This run uses the IHP SG13G2 PDK with a modified .lib file. The gates' delay, capacitance and power values were changed, so the results differ from those of the original IHP SG13G2. The other PDK files (.lef, .gds, wire RC) are unchanged.

--- src/rtl/riscv_pipe_pkg.sv ---
// Shared pipeline definitions for the 5-stage core: hazard FSM state encoding,
// default widths and the stage-register control levels used for NOP insertion.
package riscv_pipe_pkg;

    typedef enum logic [1:0] {
        RUN     = 2'b00,
        MC_BUSY = 2'b01,
        MC_DONE = 2'b10
    } hcu_state_e;

    localparam int REG_ADDR_W_DEF = 5;
    localparam int MC_CNT_W_DEF   = 4;

    // Stage-register control levels: a held register keeps its instruction,
    // an inserted NOP replaces it with a bubble.
    localparam logic STAGE_HOLD    = 1'b0;
    localparam logic STAGE_ADVANCE = 1'b1;
    localparam logic NOP_INSERT    = 1'b1;
    localparam logic NOP_NONE      = 1'b0;

endpackage

--- src/rtl/mc_latency_counter.sv ---
// Down-counter tracking the remaining cycles of a multi-cycle EX operation.
// Decrement saturates at zero so the count can never wrap.
module mc_latency_counter #(
    parameter int CNT_W = 4
) (
    input  logic             clk,
    input  logic             rst,
    input  logic             i_load,
    input  logic [CNT_W-1:0] i_load_val,
    input  logic             i_dec,
    output logic [CNT_W-1:0] o_cnt,
    output logic             o_one_left
);

    logic [CNT_W-1:0] r_cnt;

    always_ff @(posedge clk or posedge rst) begin
        if (rst) begin
            r_cnt <= '0;
        end else if (i_load) begin
            r_cnt <= i_load_val;
        end else if (i_dec && (r_cnt != '0)) begin
            r_cnt <= r_cnt - 1'b1;
        end
    end

    assign o_cnt      = r_cnt;
    assign o_one_left = (r_cnt == CNT_W'(1));

endmodule

--- src/rtl/hazard_control_unit.sv ---
// Pipeline sequencing controller: load-use stalls, taken-branch flushes and
// multi-cycle EX freezes. Optional perf counters under HAZARD_PERF_CNT_EN.
module hazard_control_unit
    import riscv_pipe_pkg::*;
#(
    parameter int REG_ADDR_W = REG_ADDR_W_DEF,
    parameter int MC_CNT_W   = MC_CNT_W_DEF
) (
    input  logic                  clk,
    input  logic                  rst,
    input  logic [REG_ADDR_W-1:0] id_rs1,
    input  logic [REG_ADDR_W-1:0] id_rs2,
    input  logic                  id_uses_rs1,
    input  logic                  id_uses_rs2,
    input  logic [REG_ADDR_W-1:0] id_ex_rd,
    input  logic                  id_ex_mem_read,
    input  logic                  ex_branch_taken,
    input  logic                  ex_mc_start,
    input  logic [MC_CNT_W-1:0]   ex_mc_cycles,
    output logic                  pc_write_en,
    output logic                  if_id_write_en,
    output logic                  id_ex_write_en,
    output logic                  if_id_flush,
    output logic                  id_ex_bubble,
    output logic                  ex_mem_bubble,
    output logic                  mc_busy,
    output logic                  mc_done
`ifdef HAZARD_PERF_CNT_EN
    ,
    output logic [31:0]           stall_cycles,
    output logic [31:0]           flush_count
`endif
);

    hcu_state_e          r_state;
    hcu_state_e          w_nextState;
    logic                w_loadUse;
    logic                w_evalHazards;
    logic                w_cntLoad;
    logic                w_cntDec;
    logic                w_cntOneLeft;
    logic [MC_CNT_W-1:0] w_cnt;
    logic [MC_CNT_W-1:0] w_mcLoadVal;

    assign w_loadUse = id_ex_mem_read && (id_ex_rd != '0) &&
                       ((id_uses_rs1 && (id_rs1 == id_ex_rd)) ||
                        (id_uses_rs2 && (id_rs2 == id_ex_rd)));

    // A latency of zero is treated as one, so the loaded remainder is max(N,1)-1.
    assign w_mcLoadVal = (ex_mc_cycles == '0) ? '0 : (ex_mc_cycles - 1'b1);

    mc_latency_counter #(
        .CNT_W(MC_CNT_W)
    ) u_mc_cnt (
        .clk       (clk),
        .rst       (rst),
        .i_load    (w_cntLoad),
        .i_load_val(w_mcLoadVal),
        .i_dec     (w_cntDec),
        .o_cnt     (w_cnt),
        .o_one_left(w_cntOneLeft)
    );

    always_ff @(posedge clk or posedge rst) begin
        if (rst) begin
            r_state <= RUN;
        end else begin
            r_state <= w_nextState;
        end
    end

    always_comb begin
        w_nextState    = r_state;
        w_evalHazards  = 1'b0;
        w_cntLoad      = 1'b0;
        w_cntDec       = 1'b0;
        pc_write_en    = STAGE_ADVANCE;
        if_id_write_en = STAGE_ADVANCE;
        id_ex_write_en = STAGE_ADVANCE;
        if_id_flush    = NOP_NONE;
        id_ex_bubble   = NOP_NONE;
        ex_mem_bubble  = NOP_NONE;
        mc_busy        = 1'b0;
        mc_done        = 1'b0;

        unique case (r_state)
            RUN: begin
                if (ex_mc_start) begin
                    pc_write_en    = STAGE_HOLD;
                    if_id_write_en = STAGE_HOLD;
                    id_ex_write_en = STAGE_HOLD;
                    ex_mem_bubble  = NOP_INSERT;
                    w_cntLoad      = 1'b1;
                    w_nextState    = (w_mcLoadVal != '0) ? MC_BUSY : MC_DONE;
                end else begin
                    w_evalHazards = 1'b1;
                end
            end
            MC_BUSY: begin
                pc_write_en    = STAGE_HOLD;
                if_id_write_en = STAGE_HOLD;
                id_ex_write_en = STAGE_HOLD;
                ex_mem_bubble  = NOP_INSERT;
                mc_busy        = 1'b1;
                w_cntDec       = 1'b1;
                // cnt==0 here is unreachable; leaving anyway avoids a lockup.
                if (w_cntOneLeft || (w_cnt == '0)) begin
                    w_nextState = MC_DONE;
                end
            end
            MC_DONE: begin
                mc_done       = 1'b1;
                w_evalHazards = 1'b1;
                w_nextState   = RUN;
            end
            default: begin
                w_nextState = RUN;
            end
        endcase

        // A taken branch wins over a load-use stall: the stalled instruction is discarded.
        if (w_evalHazards) begin
            if (ex_branch_taken) begin
                if_id_flush  = NOP_INSERT;
                id_ex_bubble = NOP_INSERT;
                pc_write_en  = STAGE_ADVANCE;
            end else if (w_loadUse) begin
                pc_write_en    = STAGE_HOLD;
                if_id_write_en = STAGE_HOLD;
                id_ex_bubble   = NOP_INSERT;
            end
        end
    end

`ifdef HAZARD_PERF_CNT_EN
    logic [31:0] r_stallCycles;
    logic [31:0] r_flushCount;

    always_ff @(posedge clk or posedge rst) begin
        if (rst) begin
            r_stallCycles <= '0;
            r_flushCount  <= '0;
        end else begin
            if (!pc_write_en && (r_stallCycles != '1)) begin
                r_stallCycles <= r_stallCycles + 32'd1;
            end
            if (if_id_flush && (r_flushCount != '1)) begin
                r_flushCount <= r_flushCount + 32'd1;
            end
        end
    end

    assign stall_cycles = r_stallCycles;
    assign flush_count  = r_flushCount;
`endif

endmodule

--- config.mk ---
export PLATFORM = ihp-sg13g2
export DESIGN_NAME = hazard_control_unit
export DESIGN_NICKNAME = d
export VERILOG_FILES = /design/src/rtl/riscv_pipe_pkg.sv /design/src/rtl/mc_latency_counter.sv /design/src/rtl/hazard_control_unit.sv
export SDC_FILE = /design/constraint.sdc
export NUM_CORES = 1
export LEC_CHECK = 0
export BUFFER_PORTS_ARGS = -buffer_cell sg13g2_buf_4
export CORE_AREA = 35 35 98 101
export DETAILED_ROUTE_END_ITERATION = 12
export DIE_AREA = 0 0 133 136
export GPL_TIMING_DRIVEN = 0
export LIB_FILES = /design/modified/sg13g2_stdcell_typ_1p20V_25C.lib
export PLACE_DENSITY = 0.52
export SYNTH_ARGS = -nofsm -noshare
export SYNTH_HDL_FRONTEND = slang
export SYNTH_HIERARCHICAL = 1
export SYNTH_SLANG_ARGS = --single-unit
--- constraint.sdc ---
create_clock -name clk -period 1.92 [get_ports clk]
set_input_delay 0.288 -clock clk [delete_from_list [all_inputs] [get_ports clk]]
set_output_delay 0.288 -clock clk [all_outputs]
set_load 0.005 [all_outputs]
--- ihp-sg13g2_excerpts/config.mk ---
# From ihp-sg13g2/config.mk (excerpt)
# A value set with ?= is a default, which the design's own settings replace.
export DONT_USE_CELLS += \
sg13g2_lgcp_1 \
sg13g2_sighold \
sg13g2_slgcp_1 \
sg13g2_dfrbp_2
export IO_PLACER_V ?= Metal2
export IO_PLACER_H ?= Metal3
export MIN_ROUTING_LAYER    ?= Metal2
export MAX_ROUTING_LAYER    ?= Metal5
--- ihp-sg13g2_excerpts/tech.lef ---
# From ihp-sg13g2/lef/sg13g2_tech.lef (excerpt)
LAYER Metal2
  TYPE ROUTING ;
  DIRECTION VERTICAL ;
  PITCH 0.48 ;
  WIDTH 0.20 ;
END Metal2
LAYER Metal3
  TYPE ROUTING ;
  DIRECTION HORIZONTAL ;
  PITCH 0.42 ;
  WIDTH 0.20 ;
END Metal3
LAYER Metal4
  TYPE ROUTING ;
  DIRECTION VERTICAL ;
  PITCH 0.48 ;
  WIDTH 0.20 ;
END Metal4
LAYER Metal5
  TYPE ROUTING ;
  DIRECTION HORIZONTAL ;
  PITCH 0.42 ;
  WIDTH 0.20 ;
END Metal5
# From ihp-sg13g2/lef/sg13g2_stdcell.lef (excerpt)
SITE CoreSite
  CLASS CORE ;
  SIZE 0.48 BY 3.78 ;
END CoreSite
--- ihp-sg13g2_excerpts/setRC.tcl ---
# From ihp-sg13g2/setRC.tcl (excerpt)
# kohm/um and pF/um, for estimates until the routed wires are extracted.
set_layer_rc -layer Metal2 -resistance 2.53519E-03 -capacitance 1.69121E-04
set_layer_rc -layer Metal3 -resistance 1.54329E-03 -capacitance 1.82832E-04
set_layer_rc -layer Metal4 -resistance 6.31424E-04 -capacitance 1.66454E-04
set_layer_rc -layer Metal5 -resistance 6.84051E-04 -capacitance 8.57431E-05
set_wire_rc -signal -resistance 2.07259E-03 -capacitance 1.73072E-04
set_wire_rc -clock -resistance 2.48603E-03 -capacitance 1.44812E-04
--- ihp-sg13g2_excerpts/modified/cells.lib ---
/* modified .lib: these are not the original PDK's values */
/* Excerpt of the modified library that the flow read. It holds, for a selection of cell families,
   the type with the most instances after synthesis. It also covers part of the worst setup path
   after layout. Delay tables are given for some arcs of that path, cut to the rows and columns near
   its slews and loads. Where several tables fit an arc's edges, the slowest sets its delay; tables
   that set no delay on this path are left out. Further tables are examples, with their first few
   index points only. Other cells, attributes and tables are omitted. */
/* /design/modified/sg13g2_stdcell_typ_1p20V_25C.lib (modified) */
library (sg13g2_stdcell_typ_1p20V_25C) {
  delay_model : table_lookup;
  capacitive_load_unit (1,pf);
  leakage_power_unit : "1pW";
  time_unit : "1ns";
  voltage_unit : "1V";
  input_threshold_pct_fall : 50;
  input_threshold_pct_rise : 50;
  nom_voltage : 1.2;
  output_threshold_pct_fall : 50;
  output_threshold_pct_rise : 50;
  slew_lower_threshold_pct_fall : 20;
  slew_lower_threshold_pct_rise : 20;
  slew_upper_threshold_pct_fall : 80;
  slew_upper_threshold_pct_rise : 80;
  power_lut_template (POWER_7x7ds1) {
    variable_1 : input_transition_time;
    variable_2 : total_output_net_capacitance;
  }
  lu_table_template (TIMING_DELAY_7x7ds1) {
    variable_1 : input_net_transition;
    variable_2 : total_output_net_capacitance;
  }
  power_lut_template (passive_POWER_7x1ds1) {
    variable_1 : input_transition_time;
  }
  cell (sg13g2_a21oi_1) {
    area : 9.072;
    cell_leakage_power : 151.11;
    pin (Y) {
      direction : "output";
      function : "!((A1*A2)+B1)";
    }
    pin (A1) {
      direction : "input";
      capacitance : 0.0030742;
      rise_capacitance : 0.00304564;
      fall_capacitance : 0.00310276;
    }
    pin (A2) {
      direction : "input";
      capacitance : 0.00311048;
      rise_capacitance : 0.00315774;
      fall_capacitance : 0.00306322;
    }
    pin (B1) {
      direction : "input";
      capacitance : 0.00293586;
      rise_capacitance : 0.00300778;
      fall_capacitance : 0.00286395;
    }
  }
  cell (sg13g2_a21oi_2) {
    area : 14.5152;
    pin (Y) {
      direction : "output";
      function : "!((A1*A2)+B1)";
      timing () {
        related_pin : "A1";
        timing_sense : negative_unate;
        timing_type : combinational;
        cell_rise (TIMING_DELAY_7x7ds1) {
          index_1 ("0.0186, 0.0966, 0.174");
          index_2 ("0.001, 0.0468");
          values ( \
            "0.0482388, 0.201728", \
            "0.0760466, 0.238309", \
            "0.0906707, 0.268964" \
          );
        }
      }
    }
    pin (A1) {
      direction : "input";
      capacitance : 0.0059293;
      rise_capacitance : 0.00587327;
      fall_capacitance : 0.00598532;
    }
    pin (A2) {
      direction : "input";
      capacitance : 0.00620189;
      rise_capacitance : 0.00629479;
      fall_capacitance : 0.00610898;
    }
    pin (B1) {
      direction : "input";
      capacitance : 0.00575291;
      rise_capacitance : 0.00589728;
      fall_capacitance : 0.00560853;
    }
  }
  cell (sg13g2_buf_1) {
    area : 7.2576;
    cell_leakage_power : 156.65;
    pin (X) {
      direction : "output";
      function : "A";
    }
    pin (A) {
      direction : "input";
      capacitance : 0.00316875;
      rise_capacitance : 0.00320982;
      fall_capacitance : 0.00312767;
    }
  }
  cell (sg13g2_buf_4) {
    area : 14.5152;
    pin (X) {
      direction : "output";
      function : "A";
      timing () {
        related_pin : "A";
        timing_sense : positive_unate;
        timing_type : combinational;
        cell_fall (TIMING_DELAY_7x7ds1) {
          index_1 ("0.0186, 0.0966");
          index_2 ("0.001, 0.0936, 0.156");
          values ( \
            "0.115523, 0.234295, 0.299809", \
            "0.184713, 0.305352, 0.371156" \
          );
        }
      }
    }
    pin (A) {
      direction : "input";
      capacitance : 0.00518301;
      rise_capacitance : 0.00540288;
      fall_capacitance : 0.00496315;
    }
  }
  cell (sg13g2_dfrbpq_1) {
    area : 48.9888;
    cell_leakage_power : 418.623;
    pin (Q) {
      direction : "output";
      function : "IQ";
      timing () {
        related_pin : "CLK";
        timing_sense : non_unate;
        timing_type : rising_edge;
        cell_rise (TIMING_DELAY_7x7ds1) {
          index_1 ("0.0186, 0.0966");
          index_2 ("0.001, 0.0234");
          values ( \
            "0.184448, 0.261436", \
            "0.228782, 0.306448" \
          );
        }
      }
    }
    pin (CLK) {
      direction : "input";
      capacitance : 0.00362828;
      rise_capacitance : 0.00388985;
      fall_capacitance : 0.00332312;
      internal_power () {
        rise_power (passive_POWER_7x1ds1) {
          index_1 ("0.0186, 0.0966");
          values ( \
            "0.00718042, 0.00692933" \
          );
        }
      }
    }
    pin (D) {
      direction : "input";
      capacitance : 0.0018597;
      rise_capacitance : 0.00184648;
      fall_capacitance : 0.00187293;
    }
    pin (RESET_B) {
      direction : "input";
      capacitance : 0.00666352;
      rise_capacitance : 0.00667653;
      fall_capacitance : 0.00665268;
    }
    ff (IQ,IQN) {
      clear : "RESET_B'";
      clocked_on : "CLK";
      next_state : "D";
    }
  }
  cell (sg13g2_inv_1) {
    area : 5.4432;
    cell_leakage_power : 64.2633;
    pin (Y) {
      direction : "output";
      function : "!(A)";
      timing () {
        related_pin : "A";
        timing_sense : negative_unate;
        timing_type : combinational;
        cell_rise (TIMING_DELAY_7x7ds1) {
          index_1 ("0.0186, 0.0966, 0.174");
          index_2 ("0.001, 0.0234");
          values ( \
            "0.0207703, 0.0857459", \
            "0.0402317, 0.128653", \
            "0.0499539, 0.16264" \
          );
        }
      }
    }
    pin (A) {
      direction : "input";
      capacitance : 0.00332624;
      rise_capacitance : 0.00338627;
      fall_capacitance : 0.00326622;
    }
  }
  cell (sg13g2_mux2_1) {
    area : 18.144;
    cell_leakage_power : 211.852;
    pin (X) {
      direction : "output";
      function : "(!S*A0)+(S*A1)";
      timing () {
        related_pin : "A0";
        timing_sense : positive_unate;
        timing_type : combinational;
        cell_rise (TIMING_DELAY_7x7ds1) {
          index_1 ("0.0186, 0.0966");
          index_2 ("0.001, 0.0234, 0.039");
          values ( \
            "0.119754, 0.2268, 0.294086", \
            "0.173586, 0.281136, 0.348568" \
          );
        }
      }
    }
    pin (A0) {
      direction : "input";
      capacitance : 0.00314202;
      rise_capacitance : 0.00319;
      fall_capacitance : 0.00309403;
    }
    pin (A1) {
      direction : "input";
      capacitance : 0.00325961;
      rise_capacitance : 0.0033074;
      fall_capacitance : 0.00321182;
    }
    pin (S) {
      direction : "input";
      capacitance : 0.00570685;
      rise_capacitance : 0.00575915;
      fall_capacitance : 0.00565455;
    }
  }
  cell (sg13g2_nand2_1) {
    area : 7.2576;
    cell_leakage_power : 69.0588;
    pin (Y) {
      direction : "output";
      function : "!(A*B)";
    }
    pin (A) {
      direction : "input";
      capacitance : 0.00401144;
      rise_capacitance : 0.00406942;
      fall_capacitance : 0.00395347;
    }
    pin (B) {
      direction : "input";
      capacitance : 0.00413959;
      rise_capacitance : 0.00430348;
      fall_capacitance : 0.00397568;
    }
  }
  cell (sg13g2_nand3_1) {
    area : 9.072;
    pin (Y) {
      direction : "output";
      function : "!(A*B*C)";
      timing () {
        related_pin : "A";
        timing_sense : negative_unate;
        timing_type : combinational;
        cell_fall (TIMING_DELAY_7x7ds1) {
          index_1 ("0.174, 0.3294, 0.6408");
          index_2 ("0.001, 0.0234, 0.039");
          values ( \
            "0.118174, 0.348214, 0.479928", \
            "0.149241, 0.429466, 0.574251", \
            "0.19437, 0.554331, 0.727622" \
          );
        }
      }
    }
    pin (A) {
      direction : "input";
      capacitance : 0.00400288;
      rise_capacitance : 0.00405288;
      fall_capacitance : 0.00395288;
    }
    pin (B) {
      direction : "input";
      capacitance : 0.00418319;
      rise_capacitance : 0.00432972;
      fall_capacitance : 0.00403666;
    }
    pin (C) {
      direction : "input";
      capacitance : 0.00414105;
      rise_capacitance : 0.00430935;
      fall_capacitance : 0.00397275;
    }
  }
  cell (sg13g2_nor2_1) {
    area : 7.2576;
    cell_leakage_power : 57.2172;
    pin (Y) {
      direction : "output";
      function : "!(A+B)";
      internal_power () {
        related_pin : "B";
        rise_power (POWER_7x7ds1) {
          index_1 ("0.0186, 0.0966");
          index_2 ("0.001, 0.0234");
          values ( \
            "0.00148145, 0.00175854", \
            "0.00142613, 0.00159055" \
          );
        }
      }
    }
    pin (A) {
      direction : "input";
      capacitance : 0.00325353;
      rise_capacitance : 0.00322303;
      fall_capacitance : 0.00328402;
    }
    pin (B) {
      direction : "input";
      capacitance : 0.00312339;
      rise_capacitance : 0.00320226;
      fall_capacitance : 0.00304451;
    }
  }
  cell (sg13g2_nor4_2) {
    area : 21.7728;
    pin (Y) {
      direction : "output";
      function : "!(A+B+C+D)";
      timing () {
        related_pin : "A";
        timing_sense : negative_unate;
        timing_type : combinational;
        cell_rise (TIMING_DELAY_7x7ds1) {
          index_1 ("0.0186, 0.0966, 0.174");
          index_2 ("0.001, 0.0468");
          values ( \
            "0.205727, 0.714311", \
            "0.252821, 0.762422", \
            "0.283631, 0.79856" \
          );
        }
      }
    }
    pin (A) {
      direction : "input";
      capacitance : 0.006162;
      rise_capacitance : 0.00609081;
      fall_capacitance : 0.00623318;
    }
    pin (B) {
      direction : "input";
      capacitance : 0.00611736;
      rise_capacitance : 0.0060988;
      fall_capacitance : 0.00613592;
    }
    pin (C) {
      direction : "input";
      capacitance : 0.0060691;
      rise_capacitance : 0.00609916;
      fall_capacitance : 0.00603905;
    }
    pin (D) {
      direction : "input";
      capacitance : 0.00592135;
      rise_capacitance : 0.00611899;
      fall_capacitance : 0.00572371;
    }
  }
  cell (sg13g2_o21ai_1) {
    area : 9.072;
    cell_leakage_power : 108.91;
    pin (Y) {
      direction : "output";
      function : "!((A1+A2)*B1)";
      timing () {
        related_pin : "A2";
        timing_sense : negative_unate;
        timing_type : combinational;
        cell_fall (TIMING_DELAY_7x7ds1) {
          index_1 ("0.0186, 0.0966");
          index_2 ("0.001, 0.0234");
          values ( \
            "0.042075, 0.14303", \
            "0.0669452, 0.180553" \
          );
        }
      }
    }
    pin (A1) {
      direction : "input";
      capacitance : 0.00380985;
      rise_capacitance : 0.00391452;
      fall_capacitance : 0.00370518;
    }
    pin (A2) {
      direction : "input";
      capacitance : 0.00377488;
      rise_capacitance : 0.00398612;
      fall_capacitance : 0.00356364;
    }
    pin (B1) {
      direction : "input";
      capacitance : 0.00362688;
      rise_capacitance : 0.00372857;
      fall_capacitance : 0.00352519;
    }
  }
  cell (sg13g2_or4_1) {
    area : 14.5152;
    cell_leakage_power : 153.895;
    pin (X) {
      direction : "output";
      function : "(A+B+C+D)";
      timing () {
        related_pin : "A";
        timing_sense : positive_unate;
        timing_type : combinational;
        cell_rise (TIMING_DELAY_7x7ds1) {
          index_1 ("0.0186, 0.0966, 0.174");
          index_2 ("0.001, 0.0234, 0.039");
          values ( \
            "0.109431, 0.222249, 0.293829", \
            "0.179221, 0.291791, 0.363395", \
            "0.227446, 0.342018, 0.413361" \
          );
        }
      }
    }
    pin (A) {
      direction : "input";
      capacitance : 0.00271724;
      rise_capacitance : 0.00273107;
      fall_capacitance : 0.00270341;
    }
    pin (B) {
      direction : "input";
      capacitance : 0.00262201;
      rise_capacitance : 0.00265886;
      fall_capacitance : 0.00258516;
    }
    pin (C) {
      direction : "input";
      capacitance : 0.00258761;
      rise_capacitance : 0.00264114;
      fall_capacitance : 0.00253409;
    }
    pin (D) {
      direction : "input";
      capacitance : 0.0025014;
      rise_capacitance : 0.0026109;
      fall_capacitance : 0.00239191;
    }
  }
  cell (sg13g2_xor2_1) {
    area : 14.5152;
    cell_leakage_power : 151.55;
    pin (X) {
      direction : "output";
      function : "(A^B)";
      timing () {
        related_pin : "A";
        timing_sense : positive_unate;
        timing_type : combinational;
        when : "!B";
        cell_fall (TIMING_DELAY_7x7ds1) {
          index_1 ("0.0186, 0.0966");
          index_2 ("0.001, 0.0234, 0.039");
          values ( \
            "0.159536, 0.271526, 0.335979", \
            "0.212179, 0.326015, 0.390789" \
          );
        }
      }
      internal_power () {
        related_pin : "B";
        rise_power (POWER_7x7ds1) {
          index_1 ("0.0186, 0.0966, 0.174");
          index_2 ("0.001, 0.0234");
          values ( \
            "0.00697626, 0.00656519", \
            "0.00629211, 0.0062376", \
            "0.0061393, 0.00616009" \
          );
        }
      }
    }
    pin (A) {
      direction : "input";
      capacitance : 0.00792847;
      rise_capacitance : 0.00802284;
      fall_capacitance : 0.00783409;
    }
    pin (B) {
      direction : "input";
      capacitance : 0.00708714;
      rise_capacitance : 0.00719914;
      fall_capacitance : 0.00697514;
    }
  }
}
The following results are with the modified .lib, not the original.
# Yosys cells after proc, flatten, opt, wreduce, memory -nomap -nowiden

Index checks and enable logic that the tools add are counted.

Bits in registers: 6
Output and inout port bits: 8
Logic and storage cells: 51

Add/subtract/negate cells: 2
Equality and inequality tests: 7
Multiplexer cells: 25
Reductions and logical operators: 15

Operators with widths:

| kind                                                | count |
|---|---|
| two-way mux 1 bit                                   | 15 |
| two-way mux 4 bit                                   | 3 |
| equality test 5 bit                                 | 2 |
| zero test 4 bit                                     | 2 |
| nonzero test 4 bit                                  | 2 |
| subtractor 4 x 1 -> 4 bit, second input constant    | 2 |
| two-way mux 2 bit                                   | 3 |
| case mux 1 bit (2 select lines)                     | 3 |
| logical AND 1 bit                                   | 5 |
| nonzero test 5 bit                                  | 1 |
| equality test 4 x 1 -> 1 bit, second input constant | 1 |
| != test 2 bit, second input constant                | 2 |
| case mux 2 bit (2 select lines)                     | 1 |
| equality test 2 x 1 -> 1 bit, second input constant | 1 |
| equality test 2 bit, second input constant          | 1 |
| zero test 2 bit                                     | 1 |
| logical OR 1 bit                                    | 2 |
| AND reduction 2 bit                                 | 1 |
| nonzero test 2 bit                                  | 1 |

# Depth between registers and ports, before layout

Word-level depth: 7
Depth in mapped cells: 6

# Hierarchy

The synthesis kept the hierarchy.

Modules (own cells, without submodules):

| module              | times used | cells an instance | area an instance (µm²) | seq. area each (µm²) |
|---|---|---|---|---|
| hazard_control_unit | 1          | 54                | 622.3                  | 98.0 |
| mc_latency_counter  | 1          | 28                | 415.5                  | 196.0 |

# Worst setup path after synthesis

Ideal clock, no wire load.

Kind: input-to-reg
From: in ex_mc_start
To: reg u_mc_cnt.r_cnt[2], in the netlist u_mc_cnt/o_cnt[2]
Library setup time: 162 ps
Data arrival time: 1479 ps
Slack: 279 ps
Stages: 4
Path buffers: 0
Cell sequence: inv_1 nor3_1 or4_1 nand3_1

Cells in the longest elaborated chain, start to end: 3
Elaborated cells between the ends (all ways): 4
Classes of those cells: 3 x mux; 1 x reduce/logical

RTL lines:

| element                                                        | line                      | RTL |
|---|---|---|
| start: declaration                                             | hazard_control_unit.sv:18 | `input logic ex_mc_start,` |
| two-way mux 1 bit *                                            | hazard_control_unit.sv:88 | `if (ex_mc_start) begin` |
| two-way mux 1 bit *                                            | hazard_control_unit.sv:86 | `unique case (r_state)` |
| net w_cntLoad                                                  | hazard_control_unit.sv:39 | `logic w_cntLoad;` |
| two-way mux 4 bit / nonzero test 2 bit (equally long branches) | -                         |  |
| end signal: assignment                                         | mc_latency_counter.sv:21  | `r_cnt <= i_load_val;` |
| end signal: assignment                                         | mc_latency_counter.sv:23  | `r_cnt <= r_cnt - 1'b1;` |
| end: declaration                                               | mc_latency_counter.sv:15  | `logic [CNT_W-1:0] r_cnt;` |

Mark *: on every way through the listed nets, which the timed path passes. The rest lies on a longest branch.
A chain may end at the register's enable or synchronous reset.

# Final worst setup path

From: in id_rs1[3]
To: out pc_write_en

Cells in the longest elaborated chain, start to end: 7

RTL lines:

| element             | line                       | RTL |
|---|---|---|
| start: declaration  | hazard_control_unit.sv:11  | `input logic [REG_ADDR_W-1:0] id_rs1,` |
| equality test 5 bit | hazard_control_unit.sv:46  | `((id_uses_rs1 && (id_rs1 == id_ex_rd)) \|\|` |
| logical AND 1 bit   | hazard_control_unit.sv:46  |  |
| logical OR 1 bit    | hazard_control_unit.sv:46  |  |
| logical AND 1 bit   | hazard_control_unit.sv:45  | `assign w_loadUse = id_ex_mem_read && (id_ex_rd != '0) &&` |
| two-way mux 1 bit   | hazard_control_unit.sv:127 | `end else if (w_loadUse) begin` |
| two-way mux 1 bit   | hazard_control_unit.sv:123 | `if (ex_branch_taken) begin` |
| two-way mux 1 bit   | hazard_control_unit.sv:122 | `if (w_evalHazards) begin` |
| end: declaration    | hazard_control_unit.sv:20  | `output logic pc_write_en,` |

Every way passes these cells.

# Cells and area after synthesis, for the excerpt's cell types

Instances and area:

| cell type        | count | area (µm²) |
|---|---|---|
| inv_1            | 10    | 54.4 |
| xor2_1           | 8     | 116.1 |
| nor2_1           | 8     | 58.1 |
| nand2_1          | 7     | 50.8 |
| dfrbpq_1         | 6     | 293.9 |
| o21ai_1          | 6     | 54.4 |
| a21oi_1          | 5     | 45.4 |
| nand3_1          | 4     | 36.3 |
| nor4_2           | 2     | 43.5 |
| mux2_1           | 1     | 18.1 |
| a21oi_2          | 1     | 14.5 |
| or4_1            | 1     | 14.5 |
| buf_1            | 1     | 7.3 |
| other types (10) | 22    | 230.4 |
| total            | 82    | 1037.8 |

# Worst setup path after layout, arc by arc

With extracted wires. A load is pins plus wire; the timer also models wire resistance, so a delay can differ from the table's value at that load.

Kind: input-to-output
Input arrival: 0.2880 ns

Arc by arc:

| cell type | timing arc | transitions | wire delay to the input (ns) | input slew (ns) | load capacitance (pF) | arc delay (ns) | arrival at the output (ns) |
|---|---|---|---|---|---|---|---|
| buf_16    | A->X       | fall->fall  | 0.0006                       | 0.0012          | 0.0100                | 0.1044         | 0.3930 |
| xor2_1    | A->X       | fall->fall  | 0.0001                       | 0.0321          | 0.0080                | 0.2039         | 0.5971 |
| nor4_2    | A->Y       | fall->rise  | 0.0001                       | 0.1212          | 0.0085                | 0.3467         | 0.9439 |
| nand3_1   | A->Y       | rise->fall  | 0.0001                       | 0.2598          | 0.0075                | 0.2103         | 1.1543 |
| a21oi_2   | A1->Y      | fall->rise  | 0.0001                       | 0.1642          | 0.0090                | 0.1194         | 1.2738 |
| o21ai_1   | A2->Y      | rise->fall  | 0.0001                       | 0.0866          | 0.0096                | 0.1065         | 1.3804 |
| buf_1     | A->X       | fall->fall  | 0.0001                       | 0.0959          | 0.0054                | 0.1783         | 1.5588 |
| buf_4     | A->X       | fall->fall  | 0.0000                       | 0.0529          | 0.0110                | 0.1589         | 1.7177 |

Data arrival time: 1.7178 ns
Data required time: 1.6320 ns
Slack: -0.0858 ns

The following results are with the modified .lib, not the original.
==> results by group <==
STA
  • Slew HR: 82.43%
  • Fin Clk Skew: 0.001837 ns
  • Final Cycle Share: 104.5%
  • Final hold viol count: 0
  • Tmin final: 2.006 ns
  • FMAX: 498.5 MHz
  • Slew Viols, Final: 0
  • Final worst slack: -0.08582 ns
  • Max-fanout violation count: 0
  • Final setup vio count: 2
  • Slew @ Worst Pin: between 0.4 and 0.5 ns
  • Unrepaired setup endpoints after global routing: true

Route
  • DRT iter0 DRCs: 19
  • Vias: 616
  • Antenna Nets Post-Route: 0
  • DR vias/cell: 5.176
  • Highest metal used: Metal4
  • Pre-antenna DRT Iters: 4
  • Final WL: 3190 microns
  • Wire per inst: roughly 27 microns
  • Wl on Metal2: 1575 microns
  • DRC: 0
  • Routed Metal3 length: around 1600 microns
  • Metal4 routed WL: 4 microns

Finish
  • Net count, final: roughly 150
  • Design Area, Final: 1631 sq um
  • Share of cells above drive strength 1: 33.61%
  • # diodes: 0
  • Area of the multi-input gates: 682.2 sq um
  • Fillers: between 200 and 250
  • Most common cell after layout, fill and taps aside: buf_4
  • Post-layout util: 42.89%
  • Most frequent cells in the layout: buf_4 (29), inv_1 (10), nor2_1 (8), xor2_1 (8), nand2_1 (7)
  • Area Overhead vs Synth: 57.17%
  • Reg area: 293.9 sq um

CTS
  • CTS max path bufs: 2
  • CTS buffer count: 3
  • Hold Buf Count CTS: 0
  • Clock-pin slew on the worst setup and hold paths: approximately 0.080 ns
  • H-tree levels: 1
  • Clock root buffer: buf_2
  • Clk sinks: 6
  • CTS tree: built
  • Post-CTS Setup Repair Bufs: 0
  • Clk Latency, worst-skew pair: 0.31 ns

Global route
  • Largest net degree at the start of global routing: 9
  • Global-route total usage across every layer: under 10%
  • Gr ovfl total: 0
  • First-pass GRT wire length: 4579 microns
  • Initial antenna violation count: 0
  • Vias in the first global route: 671

Synthesis
  • Mapped Nets: 108
  • Top-area cell type share of the netlist area: about 28%
  • Cell area after synthesis: 1038 sq um
  • Yosys reg bits: 6
  • Syn Inst Count: 82
  • Yosys cell types: 23
  • Post-Syn Area per Cell: 12.66 sq um
  • Seq/Total Area, Yosys: 28.32%
  • Ys flop type: dfrbpq_1
  • Cell accounting for the most synthesized area: dfrbpq_1
  • Synth area leaders: dfrbpq_1 (28%), xor2_1 (11%), nor2_1 (5.6%)
  • Yosys Warn Count: 4

Power
  • Power share of the combinational group: 54.3%
  • Seq pwr share: a little under two fifths
  • Tot Pwr: 0.0005866 W
  • P_sw: 0.0002584 W
  • Max VDD drop: 1365 uV
  • Int Power: 0.0003280 W
  • Total power per unit cell area: 359.6 nW/um^2
  • Leak pwr: 115.5 nW
  • Clk pwr share: 8.7%
  • Switch share: 44.06%

Critical path
  • Reg2reg start: r_state[0]$_DFFE_PP0P_
  • Crit path from: id_rs1[3]
  • CP max FO: 2
  • FF-to-FF setup slack: 0.32 ns
  • Arrival time worst endpoint: 1.72 ns
  • Worst Setup End Kind: primary output
  • Crit Reg-Reg Endpoint: u_mc_cnt/o_cnt[2]$_DFFE_PP0P_
  • Worst r2r path cells: 4
  • CP Launch Type: input pin
  • Setup CP Type: input pin to primary output
  • WP data required: 1.63 ns

Status
  • Failing checks: negative setup slack
  • Status: complete, but fails checks

Flow run
  • Max Cap Viol: 0

Placed design
  • Final HPWL DP: roughly 2800 microns
  • PortBufs: 33
  • GP Congestion: about 0.53
  • Cell Area, Placed: about 1500 sq um

Die
  • Die W: 133 microns
  • Top Ports: 34
  • Rows: 16
  • Die area: about 18000 sq um
  • Well Taps: 0
  • Core ar.: between 3000 and 4000 sq um
  • Die Ht: 136 microns
  • Initial Util: 27.29%

Hold path
  • Hold Path Class: input pin to asynchronous set/reset pin
[area by class of cell]
type	instances	area share, %
Inverter	10	3.337
Multi-Input combinational cell	65	41.82
Sequential cell	6	18.02
Clock buffer	3	1.669
Timing Repair Buffer	34	34.71
Buffer	1	0.4449
[power groups by stage]
stage	sequential [W]	combinational [W]	clock, W
after floorplan	0.000204	0.000178	0
after CTS	0.000218	0.000325	0.0000530
final	0.000217	0.000319	0.0000512
after detailed placement	0.000221	0.000316	0
after global placement	0.000218	0.000312	0
after global routing	0.000227	0.000362	0.0000597
[metal layers]
metal	up-vias	GRT usage, %
Metal5	-	0
Metal4	0	0
Metal3	2	4.651
Metal2	260	5.046
Metal1	354	-
[stage by stage]
stage	hold WS, ns	TNS (ns)	instances	setup WS (ns)
2_1_floorplan	0.3395	0	82	0.2787
3_3_place_gp	0.3720	-0.3180	115	-0.1529
3_5_place_dp	0.3782	-0.2826	116	-0.1725
4_1_cts	0.2721	-0.1636	119	-0.1076
5_1_grt	0.2560	-0.3921	119	-0.2083
6_report	0.2811	-0.1181	119	-0.08582
[flip-flops by register name, summed over array words and instances (netlist names)]
name and flops:
r_state 2, u_mc_cnt/o_cnt 4
[how the worst max path moves through the flow]
| stage | endpoint | slack (ns) | depth (start not counted) |
|---|---|---|---|
| 5_1_grt | pc_write_en | -0.21 | 8 |
| 2_1_floorplan | u_mc_cnt/o_cnt[2]$_DFFE_PP0P_ | 0.28 | 4 |
| 6_report | pc_write_en | -0.09 | 8 |
| 3_5_place_dp | pc_write_en | -0.17 | 8 |
| 3_3_place_gp | pc_write_en | -0.15 | 8 |
| 4_1_cts | pc_write_en | -0.11 | 8 |
[worst max-delay path, stage by stage]
cell	delay, ns
buf_16	0.10
xor2_1	0.20
nor4_2	0.35
nand3_1	0.21
a21oi_2	0.12
o21ai_1	0.11
buf_1	0.18
buf_4	0.16
[synth_stat cells, types with 2 or more instances]
cell type / instances
nand2_1: 7
nand2b_1: 3
nor3_1: 4
nor4_2: 2
a22oi_1: 2
inv_1: 10
nor2b_1: 5
a21oi_1: 5
nand3_1: 4
o21ai_1: 6
xor2_1: 8
nor2_1: 8
nor4_1: 2
dfrbpq_1: 6
xnor2_1: 2
[logic make-up after synthesis]
kind of cell / Yosys count / synth area share [%]
xor gates and xnor gates: 10 / 13.99
buffers and inverters: 11 / 5.944
muxes: 1 / 1.748
AOI/OAI and AO/OA: 14 / 13.11
and+or+nand+nor: 40 / 36.89
DFF: 6 / 28.32
[what timing repair did]
item                       4_1_cts  5_1_grt
resized for setup                5        1
pin swaps                        6        1
setup endpoints to repair        3        3
hold endpoints to repair         0        0
Note: power is estimated with default switching activity, not from simulation.
